## src/rtl/iqmod_nco.sv

```systemverilog
// rtl/iqmod_nco.sv - NCO-driven IQ upconverter producing offset-binary DAC codes.
// All state moves on the falling clock edge so the DAC can latch on the rising edge.
module iqmod_nco #(
  parameter int             IQW       = 8,
  parameter int             AMPW      = 8,
  parameter int             DACW      = 10,
  parameter int             PHW       = 16,
  parameter int             LUTAW     = 5,
  parameter logic [PHW-1:0] PINC_DEF  = 16'h1000,
  parameter int             OSHIFT    = IQW + AMPW - DACW,
  parameter bit             SYNC_WRAP = 1'b0
) (
  input  logic                   clk,
  input  logic                   rst_n,
  input  logic                   en,
  input  logic [PHW-1:0]         pinc,
  input  logic                   pinc_ld,
  input  logic                   phase_clr,
  input  logic signed [IQW-1:0]  i,
  input  logic signed [IQW-1:0]  q,
  input  logic                   iq_valid,
  output logic                   iq_ready,
  output logic [DACW-1:0]        dacval,
  output logic                   dac_valid,
  output logic                   sat,
  input  logic                   sat_clr
);

  localparam int N    = 1 << LUTAW;
  localparam int PW   = IQW + AMPW;
  localparam int SW   = PW + 1;
  localparam int DW   = ((SW > DACW) ? SW : DACW) + 2;
  localparam int AMAX = (1 << (AMPW - 1)) - 1;

  localparam logic signed [DW-1:0] D_MID = DW'(2 ** (DACW - 1));
  localparam logic signed [DW-1:0] D_TOP = DW'(2 ** DACW - 1);
  localparam logic [DACW-1:0]      MID   = DACW'(2 ** (DACW - 1));

  // Rounded half away from zero so the table is symmetric about the axes.
  function automatic logic signed [AMPW-1:0] f_lut(input int k, input bit is_sin);
    real ang;
    real v;
    int  r;
    ang = 2.0 * 3.141592653589793 * real'(k) / real'(N);
    v   = (is_sin ? $sin(ang) : $cos(ang)) * real'(AMAX);
    r   = (v >= 0.0) ? $rtoi(v + 0.5) : -$rtoi(0.5 - v);
    return AMPW'(r);
  endfunction

  logic signed [AMPW-1:0] w_cos_tab [N];
  logic signed [AMPW-1:0] w_sin_tab [N];

  for (genvar g = 0; g < N; g++) begin : g_lut
    localparam logic signed [AMPW-1:0] C_VAL = f_lut(g, 1'b0);
    localparam logic signed [AMPW-1:0] S_VAL = f_lut(g, 1'b1);
    assign w_cos_tab[g] = C_VAL;
    assign w_sin_tab[g] = S_VAL;
  end

  logic [PHW-1:0]         r_acc;
  logic [PHW-1:0]         r_step;
  logic [PHW-1:0]         w_acc_sum;
  logic [LUTAW-1:0]       w_k;
  logic signed [IQW-1:0]  r_act_i;
  logic signed [IQW-1:0]  r_act_q;

  assign w_acc_sum = r_acc + r_step;
  assign w_k       = r_acc[PHW-1 -: LUTAW];

  always_ff @(negedge clk) begin
    if (!rst_n) begin
      r_acc  <= '0;
      r_step <= PINC_DEF;
    end else begin
      if (phase_clr) begin
        r_acc <= '0;
      end else if (en) begin
        r_acc <= w_acc_sum;
      end
      if (pinc_ld) begin
        r_step <= pinc;
      end
    end
  end

  if (SYNC_WRAP) begin : g_sync
    logic                  r_pend_full;
    logic signed [IQW-1:0] r_pend_i;
    logic signed [IQW-1:0] r_pend_q;
    logic                  w_wrap;
    logic                  w_xfer;

    // The sum is smaller than the old phase exactly when the add carried out.
    assign w_wrap   = en & ~phase_clr & (w_acc_sum < r_acc);
    assign iq_ready = ~r_pend_full;
    assign w_xfer   = iq_valid & ~r_pend_full;

    always_ff @(negedge clk) begin
      if (!rst_n) begin
        r_pend_full <= 1'b0;
        r_pend_i    <= '0;
        r_pend_q    <= '0;
        r_act_i     <= '0;
        r_act_q     <= '0;
      end else begin
        if (w_xfer) begin
          r_pend_i    <= i;
          r_pend_q    <= q;
          r_pend_full <= 1'b1;
        end else if (w_wrap) begin
          r_pend_full <= 1'b0;
        end
        if (w_wrap && r_pend_full) begin
          r_act_i <= r_pend_i;
          r_act_q <= r_pend_q;
        end
      end
    end
  end else begin : g_direct
    assign iq_ready = 1'b1;

    always_ff @(negedge clk) begin
      if (!rst_n) begin
        r_act_i <= '0;
        r_act_q <= '0;
      end else if (iq_valid) begin
        r_act_i <= i;
        r_act_q <= q;
      end
    end
  end

  logic signed [AMPW-1:0] r_c1;
  logic signed [AMPW-1:0] r_s1;
  logic signed [IQW-1:0]  r_i1;
  logic signed [IQW-1:0]  r_q1;
  logic                   r_v1;
  logic signed [PW-1:0]   r_pi;
  logic signed [PW-1:0]   r_pq;
  logic                   r_v2;
  logic [DACW-1:0]        r_dac;
  logic                   r_v3;
  logic                   r_sat;

  logic signed [PW-1:0]   w_i_ext;
  logic signed [PW-1:0]   w_q_ext;
  logic signed [PW-1:0]   w_c_ext;
  logic signed [PW-1:0]   w_s_ext;
  logic signed [SW-1:0]   w_s;
  logic signed [SW-1:0]   w_sh;
  logic signed [DW-1:0]   w_shx;
  logic signed [DW-1:0]   w_d;
  logic                   w_lo;
  logic                   w_hi;
  logic [DACW-1:0]        w_dac_sat;

  assign w_i_ext = {{AMPW{r_i1[IQW-1]}}, r_i1};
  assign w_q_ext = {{AMPW{r_q1[IQW-1]}}, r_q1};
  assign w_c_ext = {{IQW{r_c1[AMPW-1]}}, r_c1};
  assign w_s_ext = {{IQW{r_s1[AMPW-1]}}, r_s1};

  assign w_s       = {r_pi[PW-1], r_pi} - {r_pq[PW-1], r_pq};
  assign w_sh      = w_s >>> OSHIFT;
  assign w_shx     = {{(DW - SW){w_sh[SW-1]}}, w_sh};
  assign w_d       = w_shx + D_MID;
  assign w_lo      = (w_d < 0);
  assign w_hi      = (w_d > D_TOP);
  assign w_dac_sat = w_lo ? '0 : (w_hi ? '1 : w_d[DACW-1:0]);

  always_ff @(negedge clk) begin
    if (!rst_n) begin
      r_c1  <= '0;
      r_s1  <= '0;
      r_i1  <= '0;
      r_q1  <= '0;
      r_v1  <= 1'b0;
      r_pi  <= '0;
      r_pq  <= '0;
      r_v2  <= 1'b0;
      r_dac <= MID;
      r_v3  <= 1'b0;
      r_sat <= 1'b0;
    end else begin
      r_c1  <= w_cos_tab[w_k];
      r_s1  <= w_sin_tab[w_k];
      r_i1  <= r_act_i;
      r_q1  <= r_act_q;
      r_v1  <= en;
      r_pi  <= w_i_ext * w_c_ext;
      r_pq  <= w_q_ext * w_s_ext;
      r_v2  <= r_v1 & en;
      r_dac <= en ? w_dac_sat : MID;
      r_v3  <= r_v2 & en;
      // A saturation on the same edge as sat_clr must leave the flag set.
      if (en && r_v2 && (w_lo || w_hi)) begin
        r_sat <= 1'b1;
      end else if (sat_clr) begin
        r_sat <= 1'b0;
      end
    end
  end

  assign dacval    = r_dac;
  assign dac_valid = r_v3;
  assign sat       = r_sat;

endmodule

```

## config.mk

```make
export PLATFORM = asap7
export DESIGN_NAME = iqmod_nco
export DESIGN_NICKNAME = d
export VERILOG_FILES = /design/src/rtl/iqmod_nco.sv
export SDC_FILE = /design/constraint.sdc
export NUM_CORES = 1
export LEC_CHECK = 0
export BUFFER_PORTS_ARGS = -buffer_cell BUFx2_ASAP7_75t_R
export CAP_MARGIN = 10
export CELL_PAD_IN_SITES_DETAIL_PLACEMENT = 1
export CELL_PAD_IN_SITES_GLOBAL_PLACEMENT = 1
export CORE_MARGIN = 0.75
export CORE_UTILIZATION = 50
export CORNER = TC
export DETAILED_ROUTE_END_ITERATION = 7
export PLACE_DENSITY_LB_ADDON = 0.15
export SLEW_MARGIN = 40
export SYNTH_ARGS = -nofsm -noshare
export SYNTH_HDL_FRONTEND = slang
export SYNTH_SLANG_ARGS = --single-unit
```

## constraint.sdc

```tcl
# times in ps, capacitances in fF
create_clock -name clk -period 780 [get_ports clk]
set_input_delay 39 -clock clk [delete_from_list [all_inputs] [get_ports clk]]
set_output_delay 39 -clock clk [all_outputs]
set_load 5 [all_outputs]
```

==> impl_results.md, run 1 <==
- Syn_nets: 1362
- Worst skew pair latency: 86 ps
- CP startpoint kind: flop
- Die W: 18.9 um
- Register area: 36.8 um^2
- CP endpoint kind: flop
- Crit path max fanout: 13
- Clk network pwr share: 0.365
- Status: complete, no violations
- Routed wire length per instance: 1.83 um
- Layout area overhead: 7.03%
- Largest net degree at the start of global routing: 33
- Post-DRT Antenna Nets: 0
- TritonCTS Buffers: 17
- Ports: 52
- Post-synth ARST share: 0
- First-pass GRT wire length: 4.32 mm
- RSZ-0062 raised after global routing: no
- DRC Markers: 0
- Gr ovfl total: 0
- Static Leakage: 0.152 uW
- Initial DRC count: 209
- Share of cells above drive strength 1: 0.395
- Vias: 9205
- Power Density: 3960 mW/mm^2
- CTS tree: built
- Total Die Area: 356 um^2
- Number of global-route vias before repair: 9292
- Port bufs: 50
- Drt total wl: 2.53 mm
- # H-tree levels: 4
- Vias/cell: 6.64
- Switch Pwr: 193 uW
- Nets@finish: 1384
- Setup TNS Final: 0 ps
- Primary FF master, synth: DFFLQNx1
- Cell row count: 64
- Hold buffer count at CTS: 0
- Average cell area after synthesis: 0.123 um^2
- VDD IR max: 1.43 mV
- Sequential fraction of the synthesis area: 0.243
- Synth Register Bits: 126
- F_max: 1380 MHz
- Synth warnings: 1
- Critical path required time: 1243 ps
- Core ar.: 300 um^2
- Dpl hpwl: 2.02 mm
- Comb pwr share: 0.277
- Fin. Hold Viols: 0
- Crit path DAT: 1188 ps
- Leading area contributor after synthesis: DFFLQNx1
- # fillers: 2083
- Worst Hold Slack: 54.1 ps
- Fin crit period: 725 ps
- Least-Margin Pin Slew: 129 ps
- CTS root buffer: BUFx4
- Clk buf depth: 2
- Reg clk slew, reported paths: 14 ps
- Area contributors post-synth: DFFLQNx1 24%, FAx1 14%, XNOR2x2 7.2%
- Post-CTS Setup Bufs: 0
- GP Congestion: 0.559
- Synthesized area: 151 um^2
- Final Max Tran Viols: 0
- Cells after synthesis: 1223
- Crit path kind: reg2reg
- Clock skew: 5.66 ps
- Post-cts repair resize count: 0
- Tcrit/Tclk final: 0.930
- Post-synth top area share: 0.243
- CTS sink count: 126
- Rel. slew slack: 0.597
- Total power: 640 uW
- Starting Density: 0.504
- Die height: 18.9 um
- Overall global routing resource usage: 0.0912
- Switching share of power: 0.301
- N_diodes: 0
- Count of final setup violators: 0
- Hold WC Path Type: reg2reg
- Max Cap Viol: 0
- Area of the multi-input gates: 98.7 um^2
- Reg-to-reg slack, setup: 55 ps
- Pint: 447 uW
- TritonRoute pass-1 iters: 4
- Reg power frac: 0.358
- Cell variety after synth: 37
## layout make-up
class / instances / share of cell area
clock inverter: 8 / 0.00451
clock buffer: 24 / 0.0324
tap: 128 / 0.0231
multi-input combinational: 795 / 0.610
inverter: 227 / 0.0614
timing repair buffer: 77 / 0.0404
sequential: 126 / 0.227
tie: 1 / 0.000271
## power groups by stage
stage                     registers (uW)  logic (uW)  clock network [uW]
after detailed placement             235         178                   0
after floorplan                      225         169                   0
after CTS                            229         178                 237
final                                229         177                 233
after global placement               236         175                   0
after global routing                 230         187                 243
## cells by family (layout without fill, tap and decap cells)
kind of cell,Yosys count,count (layout),share of synthesized area
other,1,1,0.000290
adders and majority gates,163,163,0.190
AOI/OAI and AO/OA,163,163,0.130
and+or+nand+nor,344,344,0.201
buffers and inverters,301,336,0.103
xor gates and xnor gates,125,125,0.133
DFF,126,126,0.243
## state kept, by name, indices dropped and copies added, names as in the netlist
name	cells
r_act_i	8
r_pi	16
r_step	16
r_s1	8
r_v1	1
dacval	10
r_v2	1
r_acc	16
dac_valid	1
r_pq	16
r_c1	8
r_i1	8
r_act_q	8
sat	1
r_q1	8
## cells in the mapped netlist (all sizes together) (2+ instances only)
| cell type | n |
|---|---|
| OA211 | 57 |
| INV | 227 |
| XNOR2 | 69 |
| OR2 | 35 |
| AOI21 | 14 |
| FA | 100 |
| AOI211 | 2 |
| MAJ | 63 |
| AND2 | 73 |
| AO22 | 2 |
| OR4 | 9 |
| OAI21 | 6 |
| AO32 | 2 |
| AND4 | 3 |
| BUF | 74 |
| AO221 | 6 |
| AOI22 | 2 |
| OA21 | 29 |
| NOR2 | 115 |
| XOR2 | 56 |
| AO21 | 26 |
| NAND2 | 66 |
| AOI221 | 10 |
| AO31 | 2 |
| OR3 | 20 |
| AND3 | 23 |
| DFFLQN | 126 |
| OA22 | 2 |
## cell usage in the layout (no fill, tap or decap), types with 3 or more instances in the layout
cell | netlist | final
AOI221x1 | 10 | 10
NAND2x1 | 65 | 65
BUFx3 | 0 | 17
AOI21x1 | 14 | 14
BUFx6f | 2 | 8
AND3x1 | 23 | 23
DFFLQNx1 | 126 | 125
OR3x1 | 20 | 20
MAJx2 | 63 | 63
AND4x1 | 3 | 3
BUFx2 | 70 | 50
INVx1 | 227 | 227
XOR2x2 | 55 | 55
BUFx4f | 2 | 5
INVx3 | 0 | 4
OR4x1 | 9 | 9
OAI21x1 | 6 | 6
AND2x2 | 73 | 73
OA211x2 | 57 | 57
BUFx24 | 0 | 3
BUFx10 | 0 | 17
AO21x1 | 26 | 26
FAx1 | 100 | 100
OA21x2 | 29 | 29
AO221x1 | 6 | 6
XNOR2x2 | 68 | 68
NOR2x1 | 115 | 115
OR2x2 | 35 | 35
## worst max-delay path: stages, from the launching register on
cell	delay (ps)
DFFLQNx1	100
OR3x1	52
NOR2x1	18
FAx1	70
XNOR2x2	42
XNOR2x2	39
OR3x1	34
INVx1	16
FAx1	26
INVx1	23
FAx1	28
MAJx2	36
MAJx2	31
MAJx2	29
MAJx2	31
MAJx2	30
MAJx2	31
MAJx2	30
MAJx2	27
AND3x1	17
## routing by layer
metal / track usage / routed length, um
M2: 0.214 / 1060
M5: 0.0142 / 27
M6: 0 / 0
M7: 0 / 0
M3: 0.191 / 1300
M4: 0.0211 / 143
## final timing paths
check	startpoint	endpoint	depth (start not counted)
setup reg to reg	r_s1[1]	r_pq[15]	19
hold reg to reg	r_v1	r_v2	1
hold / removal	r_v1	r_v2	1
setup / recovery	r_s1[1]	r_pq[15]	19
## metrics by stage
stage	setup WS, ps	instance area [um^2]	utilization	cells
detailed placement	59.5	155	0.518	1350
finish	55.0	162	0.540	1386
global route	24.2	162	0.540	1386
global placement	65.6	154	0.515	1345
CTS	50.3	161	0.538	1382
floorplan	80.9	151	-	1223
(Power assumes the default switching activity.)
==> inputs of run 2 (changes only) <==
- CELL_PAD_IN_SITES_DETAIL_PLACEMENT: 1 -> 2
- CELL_PAD_IN_SITES_GLOBAL_PLACEMENT: 1 -> 2
- CORE_UTILIZATION: 50 -> 42
==> impl_results.md, run 2 (synthesized netlist as in run 1, its figures left out) <==
- Reg clk slew, reported paths: 15 ps (about the same)
- Die W: 20.5 um (+8.4%)
- CP endpoint kind: flop
- Vias/cell: 6.57 (-1.1%)
- Post-DRT Antenna Nets: 0 (unchanged)
- Dpl hpwl: 2.20 mm (+9.0%)
- DRC Markers: 0 (unchanged)
- CTS root buffer: BUFx4
- Total Die Area: 419 um^2 (+17%)
- VDD IR max: 1.36 mV (-5.0%)
- Static Leakage: 0.152 uW (-0.27%)
- CP max stage delay: 102 ps (+2 ps)
- Crit path DAT: 1198 ps (+10 ps)
- Worst path cell trace: NOR2x1, MAJx2, FAx1, XOR2x2, FAx1, INVx1, FAx1, INVx1, FAx1, MAJx2, MAJx2, MAJx2, MAJx2, MAJx2, MAJx2, MAJx2, OA22x2, OA211x2
- Overall global routing resource usage: 0.0848 (-0.00640)
- Cell row count: 70 (+9.4%)
- Gr ovfl total: 0 (unchanged)
- RSZ-0062 raised after global routing: no
- Nets@finish: 1381 (-0.22%)
- Rel. slew slack: 0.512 (-0.0857)
- Starting Density: 0.422 (-0.0826)
- # H-tree levels: 4 (unchanged)
- Count of final setup violators: 0 (unchanged)
- Post-cts repair resize count: 0 (unchanged)
- Critical path's most frequent cell: MAJx2
- Worst Path Buf+Inv: 2 (unchanged)
- Crit path kind: reg2reg
- Power Density: 3990 mW/mm^2 (+0.91%)
- CTS sink count: 126 (unchanged)
- Total power: 646 uW (+1.0%)
- Origin of the critical flop-to-flop path: r_c1[3]
- TritonRoute pass-1 iters: 4 (unchanged)
- Commonest non-fill, non-tap cell in the layout: INVx1
- Worst Setup EP: r_pi[15]
- Routed wire length per instance: 1.96 um (+7.4%)
- Initial DRC count: 146 (-30%)
- Share of cells above drive strength 1: 0.394 (-0.000649)
- GP Congestion: 0.562 (+0.57%)
- Die height: 20.5 um (+8.4%)
- Drt total wl: 2.74 mm (+8.1%)
- First-pass GRT wire length: 4.58 mm (+6.1%)
- Critical path required time: 1242 ps (about the same)
- Critical path's slowest cell: DFFLQNx1
- Crit path max fanout: 11 (-2)
- CTS tree: built
- Hold WC Path Type: reg2reg
- Fin crit period: 737 ps (+11.5 ps)
- CP startpoint kind: flop
- Setup TNS Final: 0 ps (unchanged)
- Post-CTS Setup Bufs: 0 (unchanged)
- N_diodes: 0 (unchanged)
- Worst reg2reg endpoint: r_pi[15]
- Reg-to-reg slack, setup: 43 ps (-11 ps)
- Hold depth: 1 (unchanged)
- Max Cap Viol: 0 (unchanged)
- Core ar.: 358 um^2 (+20%)
- Tcrit/Tclk final: 0.944 (+0.0147)
- TritonCTS Buffers: 17 (unchanged)
- Hold buffer count at CTS: 0 (unchanged)
- R2R cell count: 18 (-1)
- Port bufs: 50 (unchanged)
- Clock skew: 5.96 ps (+0.306 ps)
- Least-Margin Pin Slew: 156 ps (+27.4 ps)
- Status: complete, no violations
- Ports: 52 (unchanged)
- Worst path top cell family by delay: adder cells
- Most frequent cells in the layout: 227 x INVx1, 124 x DFFLQNx1, 115 x NOR2x1, 100 x FAx1, 73 x AND2x2
- F_max: 1360 MHz (-1.6%)
- WP depth: 18 (-1)
- Largest net degree at the start of global routing: 43 (+30%)
- Vias: 9164 (-0.45%)
- Fin. Hold Viols: 0 (unchanged)
- Number of global-route vias before repair: 9569 (+3.0%)
- Worst skew pair latency: 87 ps (about the same)
- Crit path from: r_c1[3]
- Clk buf depth: 2 (unchanged)
- Final Max Tran Viols: 0 (unchanged)
- Layout area overhead: 7.14%
-- run 2: cell types whose count changed in the layout (fill, tap and decap cells not counted) --
cell / change
BUFx2: +1
DFFLQNx2: +1
BUFx10: +2
INVx6: -1
DFFLQNx1: -1
INVx5: +2
INVx3: -2
BUFx6f: -3
BUFx3: -2
-- run 2: worst min path at each step --
stage | startpoint | to
after detailed placement | r_v1 | r_v2
after global placement | r_v1 | r_v2
after floorplan | r_v1 | r_v2
final | r_v1 | r_v2
after CTS | r_v1 | r_v2
after global routing | r_v1 | r_v2
-- run 2: area by class of cell --
| type | instances | area [um^2] |
|---|---|---|
| fill | 2287 | 196 |
| multi-input combinational | 795 | 98.7 |
| sequential | 126 | 36.8 |
| inverter | 227 | 9.93 |
| timing repair buffer | 74 | 6.15 |
| clock buffer | 25 | 5.48 |
| tap | 140 | 4.08 |
| clock inverter | 7 | 0.671 |
| tie | 1 | 0.0437 |
-- run 2: metrics by stage --
| step | setup slack [ps] | hold slack [ps] | util | cell area (um^2) | instances |
|---|---|---|---|---|---|
| 3_5_place_dp | 48.3 | 56.7 | 0.432 | 155 | 1357 |
| 4_1_cts | 40.4 | 55.4 | 0.449 | 161 | 1389 |
| 3_3_place_gp | 62.2 | 55.6 | 0.431 | 155 | 1355 |
| 6_report | 43.5 | 55.0 | 0.452 | 162 | 1395 |
| 5_1_grt | 15.6 | 57.5 | 0.452 | 162 | 1395 |
| 2_1_floorplan | 80.9 | 54.4 | - | 151 | 1223 |
-- run 2: worst register-to-register path, stage by stage (launching register included) --
cell and delay (ps):
DFFLQNx1 102, NOR2x1 41, MAJx2 39, FAx1 67, XOR2x2 46, FAx1 48, INVx1 19, FAx1 27
INVx1 22, FAx1 30, MAJx2 39, MAJx2 31, MAJx2 30, MAJx2 31, MAJx2 30, MAJx2 31
MAJx2 29, OA22x2 24, OA211x2 34
-- run 2: power by group --
part           internal (uW)  switching [uW]
Combinational           89.6            87.9
Sequential               211            18.5
Clock                    152            86.7
Total                    453             193
-- run 2: routing by layer --
metal | vias up | wire length [um] | track usage
M7 | - | 0 | 0
M1 | 3617 | - | -
M4 | 40 | 100 | 0.0199
M2 | 5280 | 1210 | 0.199
M6 | 0 | 0 | 0
M5 | 0 | 33 | 0.0147
M3 | 227 | 1390 | 0.177
